<file path="src/rtl/risc_pkg.sv">
// -----------------------------------------------------------------------------
// risc_pkg
// Shared definitions for the RISC-SPM pipelined ALU:
//   - opcode encodings (NOP .. MUL, including the controller-only RD/WR/BR/BRZ
//     codes that the ALU treats as NOP)
//   - handshake FSM state encoding (IDLE, MUL_BUSY, HOLD)
//   - flag bundle ordering {zero, carry, neg, ovf}
// -----------------------------------------------------------------------------
package risc_pkg;

    localparam logic [3:0] OP_NOP = 4'd0;
    localparam logic [3:0] OP_ADD = 4'd1;
    localparam logic [3:0] OP_SUB = 4'd2;
    localparam logic [3:0] OP_AND = 4'd3;
    localparam logic [3:0] OP_NOT = 4'd4;
    localparam logic [3:0] OP_RD  = 4'd5;
    localparam logic [3:0] OP_WR  = 4'd6;
    localparam logic [3:0] OP_BR  = 4'd7;
    localparam logic [3:0] OP_BRZ = 4'd8;
    localparam logic [3:0] OP_OR  = 4'd9;
    localparam logic [3:0] OP_XOR = 4'd10;
    localparam logic [3:0] OP_SHL = 4'd11;
    localparam logic [3:0] OP_SHR = 4'd12;
    localparam logic [3:0] OP_MUL = 4'd13;

    typedef enum logic [1:0] {
        IDLE     = 2'd0,
        MUL_BUSY = 2'd1,
        HOLD     = 2'd2
    } alu_state_e;

    // Flag bundle, MSB first: zero, carry, neg, ovf.
    typedef struct packed {
        logic zero;
        logic carry;
        logic neg;
        logic ovf;
    } alu_flags_t;

    function automatic logic is_mul(input logic [3:0] op);
        return op == OP_MUL;
    endfunction

endpackage

</file>
<file path="src/rtl/alu_risc_pipe_if.sv">
// -----------------------------------------------------------------------------
// alu_risc_pipe_if
// Operand / result bus of the pipelined ALU.
//
// Handshake rules (both sides): a transfer happens on a rising clock edge where
// valid && ready are both high. A producer holding valid high keeps its payload
// stable until the transfer; valid never drops without a transfer, except via
// abort or reset. ready may depend combinationally on the other side's ready.
//
//   master (controller): in_valid, select, data_1, data_2, abort, out_ready
//   slave  (ALU)       : in_ready, out_valid, alu_out, flags, dbg_state
// -----------------------------------------------------------------------------
interface alu_risc_pipe_if #(
    parameter int DATAWIDTH   = 8,
    parameter int opcode_size = 4
);
    import risc_pkg::*;

    logic                   in_valid;
    logic                   in_ready;
    logic [opcode_size-1:0] select;
    logic [DATAWIDTH-1:0]   data_1;
    logic [DATAWIDTH-1:0]   data_2;
    logic                   abort;
    logic                   out_valid;
    logic                   out_ready;
    logic [DATAWIDTH-1:0]   alu_out;
    logic                   alu_zero_flag;
    logic                   alu_carry_flag;
    logic                   alu_neg_flag;
    logic                   alu_ovf_flag;
    alu_state_e             dbg_state;

    modport master (
        output in_valid, select, data_1, data_2, abort, out_ready,
        input  in_ready, out_valid, alu_out, alu_zero_flag, alu_carry_flag,
               alu_neg_flag, alu_ovf_flag, dbg_state
    );

    modport slave (
        input  in_valid, select, data_1, data_2, abort, out_ready,
        output in_ready, out_valid, alu_out, alu_zero_flag, alu_carry_flag,
               alu_neg_flag, alu_ovf_flag, dbg_state
    );

endinterface

</file>
<file path="src/rtl/alu_risc_mul_iter.sv">
// -----------------------------------------------------------------------------
// alu_risc_mul_iter
// Iterative shift-add unsigned multiplier. The operands are captured on start
// and bit 0 of B is folded in immediately, so the remaining DATAWIDTH-1 bits
// take one cycle each; done is high for exactly one cycle, DATAWIDTH-1 cycles
// after the start edge, so the consumer registers the product on the
// DATAWIDTH-th edge after start.
//
// Ports:
//   clk, rst_n  clock / asynchronous active-low reset
//   clear_i     synchronous clear, discards any multiply in progress
//   start_i     capture a_i/b_i and begin
//   a_i, b_i    operands (DATAWIDTH)
//   done_o      product_o is final this cycle
//   product_o   full 2*DATAWIDTH-bit product
// -----------------------------------------------------------------------------
module alu_risc_mul_iter #(
    parameter int DATAWIDTH = 8
) (
    input  logic                     clk,
    input  logic                     rst_n,
    input  logic                     clear_i,
    input  logic                     start_i,
    input  logic [DATAWIDTH-1:0]     a_i,
    input  logic [DATAWIDTH-1:0]     b_i,
    output logic                     done_o,
    output logic [2*DATAWIDTH-1:0]   product_o
);
    localparam int              CW       = $clog2(DATAWIDTH + 1);
    localparam logic [CW-1:0]   CNT_LAST = CW'(DATAWIDTH);

    logic                     busy_q,   busy_d;
    logic [CW-1:0]            cnt_q,    cnt_d;
    logic [2*DATAWIDTH-1:0]   acc_q,    acc_d;
    logic [2*DATAWIDTH-1:0]   mcand_q,  mcand_d;
    logic [DATAWIDTH-1:0]     mplier_q, mplier_d;

    always_comb begin
        busy_d   = busy_q;
        cnt_d    = cnt_q;
        acc_d    = acc_q;
        mcand_d  = mcand_q;
        mplier_d = mplier_q;
        if (clear_i) begin
            busy_d   = 1'b0;
            cnt_d    = '0;
            acc_d    = '0;
            mcand_d  = '0;
            mplier_d = '0;
        end else if (start_i) begin
            // Bit 0 of B is consumed at capture time.
            busy_d   = 1'b1;
            cnt_d    = CW'(1);
            acc_d    = b_i[0] ? {{DATAWIDTH{1'b0}}, a_i} : '0;
            mcand_d  = {{DATAWIDTH{1'b0}}, a_i} << 1;
            mplier_d = b_i >> 1;
        end else if (busy_q) begin
            if (cnt_q == CNT_LAST) begin
                // Product consumed this cycle; go idle.
                busy_d = 1'b0;
                cnt_d  = '0;
            end else begin
                if (mplier_q[0]) begin
                    acc_d = acc_q + mcand_q;
                end
                mcand_d  = mcand_q << 1;
                mplier_d = mplier_q >> 1;
                cnt_d    = cnt_q + CW'(1);
            end
        end
    end

    always_ff @(posedge clk or negedge rst_n) begin
        if (!rst_n) begin
            busy_q   <= 1'b0;
            cnt_q    <= '0;
            acc_q    <= '0;
            mcand_q  <= '0;
            mplier_q <= '0;
        end else begin
            busy_q   <= busy_d;
            cnt_q    <= cnt_d;
            acc_q    <= acc_d;
            mcand_q  <= mcand_d;
            mplier_q <= mplier_d;
        end
    end

    assign done_o    = busy_q && (cnt_q == CNT_LAST);
    assign product_o = acc_q;

endmodule

</file>
<file path="src/rtl/alu_risc_pipe.sv">
// -----------------------------------------------------------------------------
// alu_risc_pipe
// Registered, handshaked ALU for the RISC-SPM datapath. Single-cycle ops
// (ADD SUB AND NOT OR XOR SHL SHR, NOP-like codes) are computed combinationally
// from the bus and registered on accept; MUL runs on alu_risc_mul_iter.
//
// Ports:
//   clk    clock, rising edge
//   rst_n  asynchronous active-low reset
//   bus    alu_risc_pipe_if.slave: in_valid/in_ready, select, data_1, data_2,
//          abort, out_valid/out_ready, alu_out, four flags, dbg_state
//
// State meaning: IDLE = free, possibly presenting a fresh result; MUL_BUSY =
// multiply in progress; HOLD = a result is being held under back-pressure.
// in_ready is (not MUL_BUSY) && (no result pending || it drains this cycle),
// which gives full throughput and drain+accept in the same cycle.
// -----------------------------------------------------------------------------
module alu_risc_pipe #(
    parameter int DATAWIDTH   = 8,
    parameter int opcode_size = 4,
    parameter int SHW         = $clog2(DATAWIDTH)
) (
    input  logic             clk,
    input  logic             rst_n,
    alu_risc_pipe_if.slave   bus
);
    import risc_pkg::*;

    localparam int MSB = DATAWIDTH - 1;

    alu_state_e               state_q;
    logic                     out_valid_q;
    logic [DATAWIDTH-1:0]     alu_out_q;
    alu_flags_t               flags_q;

    logic [3:0]               op;
    logic [SHW-1:0]           shamt;
    logic [DATAWIDTH:0]       sum_w, diff_w, shl_w;
    logic [DATAWIDTH-1:0]     res_d;
    alu_flags_t               flags_d;
    logic                     in_ready_w, accept, mul_start, mul_done;
    logic [2*DATAWIDTH-1:0]   mul_product;
    logic [DATAWIDTH-1:0]     mul_res_d;
    alu_flags_t               mul_flags_d;

    assign op     = 4'(bus.select);
    assign shamt  = bus.data_2[SHW-1:0];
    assign sum_w  = {1'b0, bus.data_1} + {1'b0, bus.data_2};
    assign diff_w = {1'b0, bus.data_1} - {1'b0, bus.data_2};
    // Bit DATAWIDTH of the widened shift is the last bit shifted out
    // (zero when the amount is zero).
    assign shl_w  = {1'b0, bus.data_1} << shamt;

    // Single-cycle result and flags.
    always_comb begin
        res_d         = '0;
        flags_d       = '0;
        case (op)
            OP_ADD: begin
                res_d         = sum_w[MSB:0];
                flags_d.carry = sum_w[DATAWIDTH];
                flags_d.ovf   = (bus.data_1[MSB] == bus.data_2[MSB]) &&
                                (res_d[MSB] != bus.data_1[MSB]);
            end
            OP_SUB: begin
                res_d         = diff_w[MSB:0];
                flags_d.carry = diff_w[DATAWIDTH];
                flags_d.ovf   = (bus.data_1[MSB] != bus.data_2[MSB]) &&
                                (res_d[MSB] != bus.data_1[MSB]);
            end
            OP_AND: res_d = bus.data_1 & bus.data_2;
            OP_NOT: res_d = ~bus.data_1;
            OP_OR:  res_d = bus.data_1 | bus.data_2;
            OP_XOR: res_d = bus.data_1 ^ bus.data_2;
            OP_SHL: begin
                res_d         = shl_w[MSB:0];
                flags_d.carry = shl_w[DATAWIDTH];
            end
            OP_SHR: res_d = bus.data_1 >> shamt;
            OP_NOP, OP_RD, OP_WR, OP_BR, OP_BRZ: res_d = '0;
            default: res_d = '0;
        endcase
        flags_d.zero = (res_d == '0);
        flags_d.neg  = res_d[MSB];
    end

    // Multiply result: low half, carry when the high half is nonzero.
    always_comb begin
        mul_res_d         = mul_product[MSB:0];
        mul_flags_d       = '0;
        mul_flags_d.zero  = (mul_res_d == '0);
        mul_flags_d.carry = |mul_product[2*DATAWIDTH-1:DATAWIDTH];
        mul_flags_d.neg   = mul_res_d[MSB];
    end

    assign in_ready_w = (state_q != MUL_BUSY) && (!out_valid_q || bus.out_ready);
    assign accept     = bus.in_valid && in_ready_w;
    assign mul_start  = accept && is_mul(op) && !bus.abort;

    alu_risc_mul_iter #(
        .DATAWIDTH (DATAWIDTH)
    ) u_mul (
        .clk       (clk),
        .rst_n     (rst_n),
        .clear_i   (bus.abort),
        .start_i   (mul_start),
        .a_i       (bus.data_1),
        .b_i       (bus.data_2),
        .done_o    (mul_done),
        .product_o (mul_product)
    );

    // Handshake FSM with registered outputs. abort outranks everything.
    always_ff @(posedge clk or negedge rst_n) begin
        if (!rst_n) begin
            state_q     <= IDLE;
            out_valid_q <= 1'b0;
            alu_out_q   <= '0;
            flags_q     <= '0;
        end else if (bus.abort) begin
            state_q     <= IDLE;
            out_valid_q <= 1'b0;
        end else begin
            case (state_q)
                MUL_BUSY: begin
                    if (mul_done) begin
                        alu_out_q   <= mul_res_d;
                        flags_q     <= mul_flags_d;
                        out_valid_q <= 1'b1;
                        state_q     <= IDLE;
                    end
                end
                default: begin
                    if (accept) begin
                        // Any pending result drains on this same edge.
                        if (is_mul(op)) begin
                            out_valid_q <= 1'b0;
                            state_q     <= MUL_BUSY;
                        end else begin
                            alu_out_q   <= res_d;
                            flags_q     <= flags_d;
                            out_valid_q <= 1'b1;
                            state_q     <= IDLE;
                        end
                    end else if (out_valid_q && bus.out_ready) begin
                        out_valid_q <= 1'b0;
                        state_q     <= IDLE;
                    end else if (out_valid_q) begin
                        state_q     <= HOLD;
                    end
                end
            endcase
        end
    end

    assign bus.in_ready       = in_ready_w;
    assign bus.out_valid      = out_valid_q;
    assign bus.alu_out        = alu_out_q;
    assign bus.alu_zero_flag  = flags_q.zero;
    assign bus.alu_carry_flag = flags_q.carry;
    assign bus.alu_neg_flag   = flags_q.neg;
    assign bus.alu_ovf_flag   = flags_q.ovf;
    assign bus.dbg_state      = state_q;

endmodule

</file>
<file path="src/flat_wrapper.sv">
// flat-port wrapper written by rule: the top's interface ports become plain ports
module alu_risc_pipe_flat import risc_pkg::*;
#(
    parameter int DATAWIDTH   = 8,
    parameter int opcode_size = 4,
    parameter int SHW         = $clog2(DATAWIDTH)
)
  (clk, rst_n, bus_in_valid, bus_select, bus_data_1, bus_data_2, bus_abort, bus_out_ready, bus_in_ready, bus_out_valid, bus_alu_out, bus_alu_zero_flag, bus_alu_carry_flag, bus_alu_neg_flag, bus_alu_ovf_flag, bus_dbg_state);
  alu_risc_pipe_if #(.DATAWIDTH(DATAWIDTH), .opcode_size(opcode_size)) bus_i ();
  input  logic clk;
  input  logic rst_n;
  input wire logic [$bits(bus_i.in_valid)-1:0] bus_in_valid;
  input wire logic [$bits(bus_i.select)-1:0] bus_select;
  input wire logic [$bits(bus_i.data_1)-1:0] bus_data_1;
  input wire logic [$bits(bus_i.data_2)-1:0] bus_data_2;
  input wire logic [$bits(bus_i.abort)-1:0] bus_abort;
  input wire logic [$bits(bus_i.out_ready)-1:0] bus_out_ready;
  output wire logic [$bits(bus_i.in_ready)-1:0] bus_in_ready;
  output wire logic [$bits(bus_i.out_valid)-1:0] bus_out_valid;
  output wire logic [$bits(bus_i.alu_out)-1:0] bus_alu_out;
  output wire logic [$bits(bus_i.alu_zero_flag)-1:0] bus_alu_zero_flag;
  output wire logic [$bits(bus_i.alu_carry_flag)-1:0] bus_alu_carry_flag;
  output wire logic [$bits(bus_i.alu_neg_flag)-1:0] bus_alu_neg_flag;
  output wire logic [$bits(bus_i.alu_ovf_flag)-1:0] bus_alu_ovf_flag;
  output wire logic [$bits(bus_i.dbg_state)-1:0] bus_dbg_state;
  assign bus_i.in_valid = bus_in_valid;
  assign bus_i.select = bus_select;
  assign bus_i.data_1 = bus_data_1;
  assign bus_i.data_2 = bus_data_2;
  assign bus_i.abort = bus_abort;
  assign bus_i.out_ready = bus_out_ready;
  assign bus_in_ready = bus_i.in_ready;
  assign bus_out_valid = bus_i.out_valid;
  assign bus_alu_out = bus_i.alu_out;
  assign bus_alu_zero_flag = bus_i.alu_zero_flag;
  assign bus_alu_carry_flag = bus_i.alu_carry_flag;
  assign bus_alu_neg_flag = bus_i.alu_neg_flag;
  assign bus_alu_ovf_flag = bus_i.alu_ovf_flag;
  assign bus_dbg_state = bus_i.dbg_state;
  alu_risc_pipe #(.DATAWIDTH(DATAWIDTH), .opcode_size(opcode_size), .SHW(SHW)) u_core (.clk(clk), .rst_n(rst_n), .bus(bus_i));
endmodule
</file>
<file path="config.mk">
export PLATFORM = asap7
export DESIGN_NAME = alu_risc_pipe_flat
export DESIGN_NICKNAME = d
export VERILOG_FILES = /design/src/rtl/risc_pkg.sv /design/src/rtl/alu_risc_pipe_if.sv /design/src/rtl/alu_risc_mul_iter.sv /design/src/rtl/alu_risc_pipe.sv /design/src/flat_wrapper.sv
export SDC_FILE = /design/constraint.sdc
export NUM_CORES = 1
export LEC_CHECK = 0
export BUFFER_PORTS_ARGS = -buffer_cell BUFx4_ASAP7_75t_R
export CAP_MARGIN = 25
export CORE_MARGIN = 1.5
export CORE_UTILIZATION = 55
export CORNER = BC
export CTS_CLUSTER_SIZE = 14
export DETAILED_ROUTE_END_ITERATION = 7
export PLACE_DENSITY = 0.85
export SLEW_MARGIN = 30
export SYNTH_ARGS = -nofsm -noshare
export SYNTH_HDL_FRONTEND = slang
export SYNTH_HIERARCHICAL = 1
export SYNTH_MINIMUM_KEEP_SIZE = 0
export SYNTH_SLANG_ARGS = --single-unit
</file>
<file path="constraint.sdc">
# times in ps, capacitances in fF
create_clock -name clk -period 275 [get_ports clk]
set_input_delay 0 -clock clk [delete_from_list [all_inputs] [get_ports clk]]
set_output_delay 0 -clock clk [all_outputs]
set_load 5 [all_outputs]
</file>
* Word-level counts from Yosys, hierarchy flattened
Index checks and enable logic that the tools add are counted.
** Storage, ports and cells
- Register bits after elaboration :: 60
- Input port bits :: 25
- Output and inout bits :: 16
- Logic and storage cells :: 113
** Cells by class
- $add $sub $neg :: 4
- Equality and inequality tests :: 20
- Shifts and indexed selects :: 2
- Muxes and demuxes :: 46
- Bitwise operators :: 5
- Reduce and logical (&&, ||, !) cells :: 24
** Operators by type and width (count)
- 2-to-1 mux 16 bit :: 9
- 2-to-1 mux 8 bit :: 9
- one-hot mux 8 bit (8 select lines) :: 1
- 2-to-1 mux 4 bit :: 8
- equality test 4 bit (second input constant) :: 6
- adder 16 bit :: 1
- logical NOT 8 bit :: 2
- 2-to-1 mux 2 bit :: 6
- 2-to-1 mux 1 bit :: 11
- adder 8 x 8 -> 9 bit :: 1
- left shift 8 x 3 -> 9 bit :: 1
- subtractor 8 x 8 -> 9 bit :: 1
- AND 8 bit :: 1
- equality test 4 x 2 -> 1 bit (second input constant) :: 2
- logical AND 1 bit :: 8
- NOT 8 bit :: 1
- bitwise OR 8 bit :: 1
- OR reduction 8 bit :: 1
- right shift 8 x 3 -> 8 bit :: 1
- XOR 8 bit :: 1
- inequality test 3 x 2 -> 1 bit (second input constant) :: 2
- AND reduction 2 bit :: 3
- nonzero test 3 bit :: 2
- nonzero test 5 bit :: 1
- 17 further kinds :: 21

* Longest topological paths before layout
Gate-level depths: netlist of the first run.
- Depth after elaboration :: 8
- Mapped depth :: 15
- Depth with buffers taken out :: 14

* Hierarchy
The synthesis of the first run kept the hierarchy.
** By module, submodules not included
- alu_risc_mul_iter :: times used 1, cells an instance 378, area each 49.878 µm², seq. area each 16.300 µm²
- alu_risc_pipe :: times used 1, cells an instance 355, area each 40.226 µm², seq. area each 5.307 µm²

* Least setup slack after synthesis of the first run
No wires, ideal clock.
- Path type :: input-to-reg
- Start :: in bus_data_2[1]
- End :: reg u_core.flags_q, in the netlist u_core/bus.alu_zero_flag
- Arrival time :: 303.3 ps
- Data required time :: 260.1 ps
- Path slack :: -43.1 ps
- Stages :: 15
- Path buffers :: 2
- Cell sequence :: BUFx3 INVx2 BUFx3 FAx1 MAJx2 MAJx2 MAJx2 MAJx2 FAx1 XNOR2x2 OAI22x1 AOI21x1 OA211x2 AND5x1 AO221x2
** On the way
- Cells in the longest elaborated chain, start to end :: 6
- Elaborated cells between the ends (all ways) :: 12
- Those cells by class :: add/sub (2); shift (2); mux (4); bitwise (3); reduce/logical (1)
** RTL lines
- start: declaration :: RTL line flat_wrapper.sv:15 : input wire logic [$bits(bus_i.data_2)-1:0] bus_data_2;
- subtractor 8 x 8 -> 9 bit (tied with other cells) :: RTL line alu_risc_pipe.sv:49 : assign diff_w = {1'b0, bus.data_1} - {1'b0, bus.data_2};
- one-hot mux 8 bit (8 select lines) (*) :: RTL line alu_risc_pipe.sv:58 : case (op)
- logical NOT 8 bit (*) :: RTL line alu_risc_pipe.sv:83 : flags_d.zero = (res_d == '0);
- 2-to-1 mux 4 bit (*) :: RTL line alu_risc_pipe.sv:136 : if (is_mul(op)) begin
- 2-to-1 mux 4 bit (*) :: RTL line alu_risc_pipe.sv:134 : if (accept) begin
- 2-to-1 mux 4 bit (*) :: RTL line alu_risc_pipe.sv:124 : case (state_q)
- end signal: assignment :: RTL line alu_risc_pipe.sv:128 : flags_q <= mul_flags_d;
- end signal: assignment :: RTL line alu_risc_pipe.sv:141 : flags_q <= flags_d;
- end: declaration :: RTL line alu_risc_pipe.sv:34 : alu_flags_t flags_q;
Mark *: on every way between the ends. The rest lies on a longest branch, timed or not. The select of a mux whose other input is x is not followed.
A chain may end at the register's enable or synchronous reset.

* Final worst setup path of the first run
- Start :: in bus_data_2[0]
- End :: reg u_core.flags_q, in the netlist u_core/bus.alu_zero_flag
The elaborated chain is that of the path after synthesis.

==> flow_metrics.py, run 1 <==
metrics = {
    "run_status": {
        "status": "completed",
    },
    "hold_path": {
        "worstHoldPathType": "in -> reg",
    },
    "sta": {
        "rsz0062_at_grt": "no",
        "fin_crit_ps": 266,
        "skew_ps": 2.92,
        "fmax_mhz": 3770,
        "fin_setup_tns_ps": 0,
        "relSlewSlack_pct": 77.2,
        "finalMaxSlewViolations": 0,
        "hold_viol_final": 0,
        "period_share_pct": 96.6,
        "tightest_slew_ps": 72.9,
        "hold_slack_ps": 3.66,
        "final-setup-viol-count": 0,
    },
    "grt": {
        "grt_max_degree": 58,
        "grt_pass1_vias": 7013,
        "overflow": 0,
        "grtUsageTotal_pct": 10.6,
        "grt_pass1_wl_um": 3450,
    },
    "final_layout": {
        "syn2layout_area_growth_pct": 13.5,
        "fin_area_um2": 102,
        "drive_above_1_share_pct": 39.1,
        "nets": 876,
        "diodes": 0,
        "final_util_pct": 64.6,
    },
    "synthesis": {
        "syn_inst": 733,
        "synth_area_per_cell_um2": 0.123,
        "ys_warn_count": 34,
        "synth_common_cells": "81 x INVx1, 57 x DFFASRHQNx1, 53 x AO21x1",
        "ys_async_sr_fraction_pct": 100,
        "synth_seq_cells": 57,
        "synthFlopType": "DFFASRHQNx1",
        "synth.area.top_cells": "DFFASRHQNx1 24%, OA211x2 5.4%, AO21x1 5.1%",
        "synth_area_um2": 90.1,
        "synth.most_common_cell": "INVx1",
        "ys_seq_area_share_pct": 24.0,
        "synth_top_area_share_pct": 24.0,
        "synthDistinctLibCells": 49,
        "synth_top_cell_by_area": "DFFASRHQNx1",
    },
    "clocking": {
        "cts_buffers": 9,
        "cts_tree": "done",
        "clock_path_buffers": 2,
        "clock-sinks": 57,
        "clk_pin_slew_ps": 15,
        "clock_latency_ps": 47,
        "postCtsSetupBuffers": 0,
        "cts_root_buf": "BUFx4",
        "h-tree-depth": 3,
    },
    "die": {
        "die_area_um2": 250,
        "start_util_pct": 56.9,
        "core-area_um2": 158,
        "num_rows": 46,
        "fp.dieH_um": 15.8,
        "die_w_um": 15.8,
        "io_pins": 41,
    },
    "setup_path": {
        "path_max_fanout": 3,
        "required_ps": 307,
        "crit_chain": "BUFx4, INVx4, OR2x2, FAx1, MAJx2, MAJx2, MAJx2, MAJx2, FAx1, AOI211x1, AND4x1, OA21x2, AND5x1, AO221x2",
        "crit_buf_inv": 2,
        "critical_path_arrival_ps": 297,
        "crit_top_cell": "MAJx2",
        "critPathLaunchType": "primary input",
        "crit_path_end_kind": "flop",
        "cp_slowest_stage_delay_ps": 39,
        "critPathTopFamily": "adder cells",
        "slowest_stage": "FAx1",
        "criticalPathCategory": "in -> reg",
    },
    "pwr": {
        "power_density_mw_per_mm2": 8190,
        "leakagePower_nw": 62.6,
        "p_clk_share_pct": 37.3,
        "power.switching_mw": 0.293,
        "irDropWorstVdd_uv": 2860,
        "sequentialPowerShare_pct": 25.0,
        "p_int_mw": 0.545,
        "swShare_pct": 34.9,
        "combinationalPowerShare_pct": 37.7,
    },
    "detailed_routing": {
        "drt-m2-wl_um": 711,
        "drt_iter0_drc": 220,
        "drc": 0,
        "wl_per_cell_um": 2.35,
        "drt_wl_total_um": 2210,
        "highest_layer": "M5",
        "dr_wl_m4_um": 326,
        "drt-vias-per-instance": 8.19,
        "vias": 7719,
        "postRouteAntennaNets": 0,
        "wl_m3_um": 1110,
        "first_pass_iters": 4,
    },
    "place": {
        "dpl.hpwl_um": 1650,
        "port_buffers": 40,
        "gp_congestion": 0.618,
        "post_dp_cell_area_um2": 97.9,
    },
    "run": {
        "cap_violations": 0,
    },
}
## flip-flops by register name, indices dropped and copies added (netlist names)
| register | flops |
|---|---|
| u_core/bus.alu_carry_flag | 1 |
| u_core/bus.alu_out | 8 |
| u_core/bus.alu_ovf_flag | 1 |
| u_core/bus.alu_zero_flag | 1 |
| u_core/bus.dbg_state | 2 |
| u_core/bus.out_valid | 1 |
| u_core/u_mul/busy_q | 1 |
| u_core/u_mul/cnt_q | 4 |
| u_core/u_mul/mcand_q | 15 |
| u_core/u_mul/mplier_q | 7 |
| u_core/u_mul/product_o | 16 |
## power by group through the flow
stage	clock network, mW	registers [mW]	logic (mW)
final	0.312	0.209	0.316
after global routing	0.324	0.210	0.326
after CTS	0.313	0.209	0.309
after detailed placement	0	0.214	0.302
after global placement	0	0.214	0.299
after floorplan	0	0.212	0.229
## per-layer routing
metal | track usage (%) | vias to the layer above
M4 | 3.12 | 79
M3 | 21.8 | 768
M5 | 3.15 | 0
M6 | 0 | 0
M7 | 0 | -
M1 | - | 2781
M2 | 23.5 | 4091
## cell usage in the layout, fill, tap and decap left out, drive strengths merged, types with 29 or more instances in the layout
cell type,synthesis,routed
AND2,33,33
AND3,32,32
AO21,55,55
BUF,56,119
DFFASRHQN,57,57
INV,85,85
NAND2,46,46
NOR2,29,29
OA21,29,29
OA211,42,42
OR3,32,32
TIEHI,2,57
## area by class of cell
cell class              count  area [um^2]
clock buffers              16         2.16
fillers                   761         56.0
inverters                  85         3.92
multi-input cells         533         59.7
flip-flops and latches     57         21.6
well taps                  92         2.68
tie cells                  57         2.49
repair buffers            103         9.70
## per-stage QoR
stage | worst slack, ps | power [mW] | std cells
2_1_floorplan | -26.5 | 0.442 | 788
3_3_place_gp | -27.8 | 0.513 | 902
3_5_place_dp | -33.0 | 0.516 | 902
4_1_cts | 14.6 | 0.831 | 937
5_1_grt | 10.8 | 0.860 | 943
6_report | 9.44 | 0.838 | 943
## path summary, 6_finish.rpt
| check | start | to | slack (ps) | cells after the start |
|---|---|---|---|---|
| worst max-delay path | bus_data_2[0] | u_core/bus.alu_zero_flag | 9 | 14 |
| worst min-delay path | bus_data_2[5] | u_core/u_mul/mplier_q[4] | 4 | 4 |
| worst max register to register | u_core/u_mul/product_o[2] | u_core/u_mul/product_o[9] | 28 | 8 |
| worst min register to register | u_core/bus.alu_out[0] | u_core/bus.alu_out[0] | 41 | 1 |
| max in group asynchronous | rst_n | u_core/u_mul/cnt_q[1] | 189 | 7 |
| min in group asynchronous | rst_n | u_core/u_mul/product_o[12] | 5 | 5 |
## worst min-delay path, delay by kind of cell
family	cells	cell delay, ps
buf+inv	2	31
compound gates	1	16
simple gates	1	15
## repair_timing
item	4_1_cts	5_1_grt
gates resized for setup	0	0
hold buffers	19	4
endpoints found under the hold margin	70	13
## logic make-up after synthesis
kind of cell               synth area share (%)
xor gates and xnor gates                   6.96
and+or+nand+nor                            25.2
buffers and inverters                      9.68
other                                    0.0971
AOI/OAI and AO/OA                          30.5
DFF                                        24.0
adders and majority gates                  3.61
Power figures use the tool's default switching activity.
==> inputs of run 2 (changes only) <==
--- a/config.mk
+++ b/config.mk
@@ -7,12 +7,11 @@
 export LEC_CHECK = 0
 export BUFFER_PORTS_ARGS = -buffer_cell BUFx4_ASAP7_75t_R
 export CAP_MARGIN = 25
-export CORE_MARGIN = 1.5
 export CORE_UTILIZATION = 55
 export CORNER = BC
 export CTS_CLUSTER_SIZE = 14
 export DETAILED_ROUTE_END_ITERATION = 7
-export PLACE_DENSITY = 0.85
+export PLACE_DENSITY = 0.82
 export SLEW_MARGIN = 30
 export SYNTH_ARGS = -nofsm -noshare
 export SYNTH_HDL_FRONTEND = slang
==> constraint.sdc (replaced) <==
# times in ps, capacitances in fF
create_clock -name clk -period 290 [get_ports clk]
set_input_delay 0 -clock clk [delete_from_list [all_inputs] [get_ports clk]]
set_output_delay 0 -clock clk [all_outputs]
set_load 5 [all_outputs]
==> run 2 against run 1 <==
Effect of this change: cell count down 1.4%; critical path depth rose by 1; critical path type unchanged; critical endpoint unchanged; via count rose by 0.19%.
==> flow_metrics.py, run 2 (synthesized netlist as in run 1, its figures left out) <==
metrics = {
    "place": {
        "port_buffers": 40,
        "gp_congestion": 0.629,
        "post_dp_cell_area_um2": 96.9,
        "dpl.hpwl_um": 1590,
        "pre_cts_slack_ps": -20.2,
        "dp_cells": 893,
    },
    "clocking": {
        "cts_root_buf": "BUFx4",
        "clk_pin_slew_ps": 15,
        "postCtsSetupBuffers": 0,
        "cts_tree": "done",
        "clock-sinks": 57,
        "cts_buffers": 9,
        "clock_path_buffers": 2,
        "clock_latency_ps": 47,
        "h-tree-depth": 3,
    },
    "setup_path": {
        "crit_path_end_kind": "flop",
        "crit_chain": "BUFx4, INVx4, OR2x2, FAx1, MAJx2, MAJx2, MAJx2, MAJx2, FAx1, XNOR2x2, OAI22x1, AOI21x1, OA211x2, AND5x1, AO221x2",
        "critPathLaunchType": "primary input",
        "critPathTopFamily": "adder cells",
        "slowest_stage": "XNOR2x2",
        "path_max_fanout": 4,
        "crit_buf_inv": 2,
        "crit_top_cell": "MAJx2",
        "required_ps": 322,
        "cp_slowest_stage_delay_ps": 28,
        "critical_path_arrival_ps": 299,
        "criticalPathCategory": "in -> reg",
    },
    "final_layout": {
        "final_util_pct": 62.1,
        "ff_latch_area_um2": 21.6,
        "nets": 861,
        "layout_commonest_cell": "INVx1",
        "largest_reg_flops": 16,
        "final_cells": 930,
        "multiInputGateArea_um2": 59.7,
        "filler_cell_count": 810,
        "syn2layout_area_growth_pct": 11.4,
        "drive_above_1_share_pct": 37.9,
        "diodes": 0,
        "fin_area_um2": 100,
        "final_cell_mix": "81 x INVx1, 57 x DFFASRHQNx1, 57 x TIEHIx1",
    },
    "detailed_routing": {
        "drt_wl_total_um": 2170,
        "postRouteAntennaNets": 0,
        "drt-vias-per-instance": 8.32,
        "vias": 7734,
        "wl_per_cell_um": 2.33,
        "drt_iter0_drc": 329,
        "drc": 0,
        "first_pass_iters": 4,
    },
    "sta": {
        "final-setup-viol-count": 0,
        "fin_setup_tns_ps": 0,
        "hold_slack_ps": 1.95,
        "skew_ps": 4.18,
        "relSlewSlack_pct": 35.4,
        "tightest_slew_ps": 207,
        "hold_viol_final": 0,
        "rsz0062_at_grt": "no",
        "period_share_pct": 92.1,
        "finalMaxSlewViolations": 0,
        "fin_crit_ps": 267,
        "fmax_mhz": 3740,
        "worst_slack_ps": 22.9,
    },
    "run_status": {
        "status": "completed",
    },
    "die": {
        "num_rows": 47,
        "die_w_um": 14.8,
        "io_pins": 41,
        "fp.dieH_um": 14.8,
        "core-area_um2": 162,
        "start_util_pct": 55.7,
        "die_area_um2": 219,
    },
    "pwr": {
        "irDropWorstVdd_uv": 2430,
        "fin_total_pwr_mw": 0.757,
        "leakagePower_nw": 60.5,
        "power_density_mw_per_mm2": 7540,
    },
    "grt": {
        "grt_pass1_wl_um": 3390,
        "grt_pass1_vias": 6720,
        "overflow": 0,
        "grtUsageTotal_pct": 12.1,
        "grt_max_degree": 58,
    },
    "run": {
        "cap_violations": 0,
    },
    "hold_path": {
        "worstHoldPathType": "in -> reg",
    },
}
-- run 2: cell count changes in the layout (fill, tap and decap cells not counted), sizes merged --
| cell | previous run | this run |
|---|---|---|
| BUF | 119 | 101 |
| INV | 85 | 88 |
-- run 2: area by class of cell --
type | instances | area share, %
clock buffers | 13 | 1.63
well taps | 94 | 2.73
repair buffers | 88 | 8.01
tie cells | 57 | 2.48
clock inverters | 3 | 0.247
inverters | 85 | 3.89
multi-input cells | 533 | 59.5
flip-flops and latches | 57 | 21.5
-- run 2: repair_timing --
action / 4_1_cts / 5_1_grt
resized for setup: 0 / 0
hold buffers: 21 / 0
endpoints found under the setup margin: 0 / 0
endpoints found under the hold margin: 73 / 0
-- run 2: path summary, 6_finish.rpt --
check,end,cells after the start,slack [ps],from
max,u_core/bus.alu_zero_flag,15,23,bus_data_2[0]
min reg2reg,u_core/bus.alu_out[0],1,40,u_core/bus.alu_out[0]
max in group asynchronous,u_core/u_mul/cnt_q[2],3,232,rst_n
min in group asynchronous,u_core/bus.alu_out[4],3,15,rst_n
min,u_core/u_mul/mplier_q[5],4,2,bus_data_2[6]
max reg2reg,u_core/bus.alu_zero_flag,8,42,u_core/u_mul/cnt_q[1]
-- run 2: worst min-delay path, delay by kind of cell --
family | cells | cell delay (ps)
AO/OA/AOI/OAI | 1 | 15
AND/OR/NAND/NOR | 1 | 13
buffers and inverters | 2 | 32
-- run 2: metal layers --
metal / GRT usage, % / vias up / wire, um
M7: 0 / - / 0
M3: 23.5 / 746 / 1040
M6: 0 / 0 / 0
M5: 2.19 / 2 / 40
M1: - / 2751 / -
M2: 29.5 / 4184 / 764
M4: 3.86 / 51 / 323
-- run 2: power breakdown --
part           switching, mW  leakage, nW  internal (mW)  total (mW)
clock network          0.121         1.52          0.146       0.267
registers            0.00760         5.77          0.191       0.199
logic                  0.158         53.2          0.134       0.291
==> inputs of run 3 (changes only) <==
--- a/config.mk
+++ b/config.mk
@@ -5,6 +5,7 @@
 export SDC_FILE = /design/constraint.sdc
 export NUM_CORES = 1
 export LEC_CHECK = 0
+export ABC_AREA = 1
 export BUFFER_PORTS_ARGS = -buffer_cell BUFx4_ASAP7_75t_R
 export CAP_MARGIN = 25
 export CORE_UTILIZATION = 55
==> run 3 against run 2 <==
Effect of this change: clock power up 4%; cell count is 6.2% higher; total power up 1.0%; die area up 1.5%; via count is 7.8% lower; non-clock buffer count down 14; global-route usage is 1.0 points lower; area after synthesis is 1.8% higher; sequential power about the same.
==> flow_metrics.py, run 3 <==
metrics = {
    "clocking": {
        "clock_latency_ps": 47,
        "h-tree-depth": 3,
        "postCtsSetupBuffers": 0,
        "ctsResizeCount": 0,
        "clk_pin_slew_ps": 17,
        "clock-sinks": 57,
        "clock_path_buffers": 2,
        "cts_buffers": 9,
        "cts_tree": "done",
        "cts_root_buf": "BUFx4",
    },
    "detailed_routing": {
        "postRouteAntennaNets": 0,
        "first_pass_iters": 3,
        "drt_iter0_drc": 138,
        "vias": 7127,
        "drt-vias-per-instance": 7.21,
        "wl_per_cell_um": 2.02,
        "drc": 0,
        "drt_wl_total_um": 2000,
    },
    "die": {
        "core-area_um2": 163,
        "die_area_um2": 222,
        "start_util_pct": 56.2,
        "io_pins": 41,
        "fp.dieH_um": 14.9,
        "num_rows": 47,
        "die_w_um": 14.9,
    },
    "setup_path": {
        "path_max_fanout": 9,
        "cp_slowest_stage_delay_ps": 51,
        "crit_path_end_kind": "flop",
        "reg2reg_from": "u_core/bus.dbg_state[1]",
        "crit_start": "u_core/bus.dbg_state[1]",
        "cp-endpoint": "u_core/u_mul/product_o[6]",
        "reg2reg_slack_ps": 19,
        "reg2regPathDepth": 8,
        "critical_path_arrival_ps": 302,
        "critPathLaunchType": "flop",
        "criticalPathCategory": "reg -> reg",
        "path_depth": 8,
        "crit_buf_inv": 0,
        "required_ps": 321,
        "crit_chain": "NAND2x2, OA21x2, AND5x1, NOR2x1, AND2x2, NOR2x2, NAND2x2, OAI21x1",
        "crit_top_cell": "NAND2x2",
        "reg2reg_to": "u_core/u_mul/product_o[6]",
        "critPathTopFamily": "simple AND/OR/NAND/NOR gates",
        "slowest_stage": "DFFASRHQNx1",
    },
    "grt": {
        "overflow": 0,
        "grt_max_degree": 58,
        "grt_pass1_wl_um": 3180,
        "grt_pass1_vias": 6301,
        "grtUsageTotal_pct": 11.1,
    },
    "final_layout": {
        "largest_reg_flops": 16,
        "syn2layout_area_growth_pct": 12.5,
        "final_util_pct": 63.3,
        "layout_commonest_cell": "INVx1",
        "diodes": 0,
        "final_cell_mix": "113 x INVx1, 100 x NAND2x1, 91 x NOR2x1",
        "nets": 919,
        "final_cells": 988,
        "filler_cell_count": 884,
        "drive_above_1_share_pct": 23.6,
    },
    "sta": {
        "skew_ps": 3.53,
        "fin_crit_ps": 271,
        "hold_viol_final": 0,
        "worst_slack_ps": 19.2,
        "rsz0062_at_grt": "no",
        "period_share_pct": 93.4,
        "relSlewSlack_pct": 41.5,
        "final-setup-viol-count": 0,
        "fmax_mhz": 3690,
        "fin_setup_tns_ps": 0,
        "tightest_slew_ps": 187,
        "finalMaxSlewViolations": 0,
    },
    "synthesis": {
        "syn_inst": 777,
        "synthDistinctLibCells": 43,
        "synth_top_area_share_pct": 23.6,
        "synth_area_per_cell_um2": 0.118,
        "ys_seq_area_share_pct": 23.6,
        "synth_seq_cells": 57,
        "ys_warn_count": 34,
        "synth.most_common_cell": "INVx1",
        "ys_async_sr_fraction_pct": 100,
        "synth_top_cell_by_area": "DFFASRHQNx1",
        "synth.area.top_cells": "DFFASRHQNx1 24%, NAND2x1 9.5%, NOR2x1 8.7%",
        "synth_common_cells": "113 x INVx1, 100 x NAND2x1, 91 x NOR2x1",
        "synthFlopType": "DFFASRHQNx1",
        "synth_area_um2": 91.7,
    },
    "place": {
        "dpl.hpwl_um": 1570,
        "dp_cells": 947,
        "pre_cts_slack_ps": 9.14,
        "port_buffers": 40,
        "gp_congestion": 0.574,
    },
    "pwr": {
        "irDropWorstVdd_uv": 2660,
        "swShare_pct": 41.1,
        "sequentialPowerShare_pct": 26.1,
        "power.switching_mw": 0.314,
        "fin_total_pwr_mw": 0.765,
        "combinationalPowerShare_pct": 37.3,
        "p_clk_share_pct": 36.5,
        "leakagePower_nw": 58.6,
        "power_density_mw_per_mm2": 7410,
        "p_int_mw": 0.451,
    },
    "run_status": {
        "status": "completed",
    },
    "run": {
        "cap_violations": 0,
    },
    "hold_path": {
        "worstHoldPathType": "in -> reg",
    },
}
==> run 3: cell types whose count changed after synthesis, sizes merged, moves of 22 or more <==
cell / previous run / this run
OA211: 42 / 0
BUF: 56 / 28
OR3: 32 / 1
OR2: 28 / 6
INV: 85 / 129
AOI21: 18 / 50
NAND2: 46 / 106
NOR2: 29 / 95
OAI21: 13 / 57
==> run 3: cell type report <==
cell class                      count  area [um^2]  share of cell area (%)
Clock inverter                      4        0.365                   0.353
Tap cell                           94         2.74                    2.66
Inverter                          129         5.95                    5.77
Multi-Input combinational cell    561         61.7                    59.8
Tie cell                           57         2.49                    2.42
Clock buffer                       12         1.62                    1.57
Timing Repair Buffer               74         6.69                    6.49
Sequential cell                    57         21.6                    20.9
==> run 3: how the worst min path moves through the flow <==
stage          cells past startpoint  slack (ps)                         to          start
6_report                           4           1    u_core/u_mul/mcand_q[8]  bus_data_1[7]
5_1_grt                            4         0.5    u_core/u_mul/mcand_q[8]  bus_data_1[7]
4_1_cts                            5        0.08  u_core/u_mul/product_o[7]  bus_data_1[7]
3_5_place_dp                       2          21      u_core/u_mul/cnt_q[0]      bus_abort
3_3_place_gp                       2          21      u_core/u_mul/cnt_q[0]      bus_abort
2_1_floorplan                      0         -17  u_core/bus.alu_carry_flag          rst_n
==> run 3: cell families (layout without fill, tap and decap cells) <==
group | count (synthesis) | count (layout) | synth area share (%)
compound gates | 222 | 222 | 28.3
xor+xnor | 29 | 29 | 5.07
fa+ha+maj | 13 | 13 | 2.26
buf+inv | 157 | 219 | 9.06
flops | 57 | 57 | 23.6
other cells | 2 | 57 | 0.0954
simple gates | 297 | 297 | 31.7
==> run 3: power groups by stage <==
stage          sequential (mW)  combinational [mW]  clock [mW]
2_1_floorplan            0.204               0.215           0
3_3_place_gp             0.205               0.275           0
3_5_place_dp             0.205               0.277           0
4_1_cts                  0.200               0.284       0.279
5_1_grt                  0.200               0.297       0.288
6_report                 0.200               0.285       0.279
==> run 3: metrics by stage <==
step | hold slack (ps) | instance area, um^2
3_3_place_gp | 20.6 | 99.4
3_5_place_dp | 21.3 | 99.4
2_1_floorplan | -16.9 | 94.1
4_1_cts | 0.0790 | 103
6_report | 1.35 | 103
5_1_grt | 0.471 | 103
==> run 3: layer usage <==
layer / global-route usage (%) / wire length, um
M5: 1.86 / 25
M4: 2.35 / 261
M7: 0 / 0
M3: 21.0 / 931
M2: 28.8 / 776
M6: 0 / 2
==> run 3: tightest hold or removal path: cells and delay by family <==
family / cells / cell delay, ps
compound gates: 2 / 28
buf+inv: 2 / 32
==> run 3: repair_timing <==
item | CTS | global route
endpoints found under the setup margin | 0 | 0
hold buffers | 25 | 0
endpoints found under the hold margin | 77 | 0
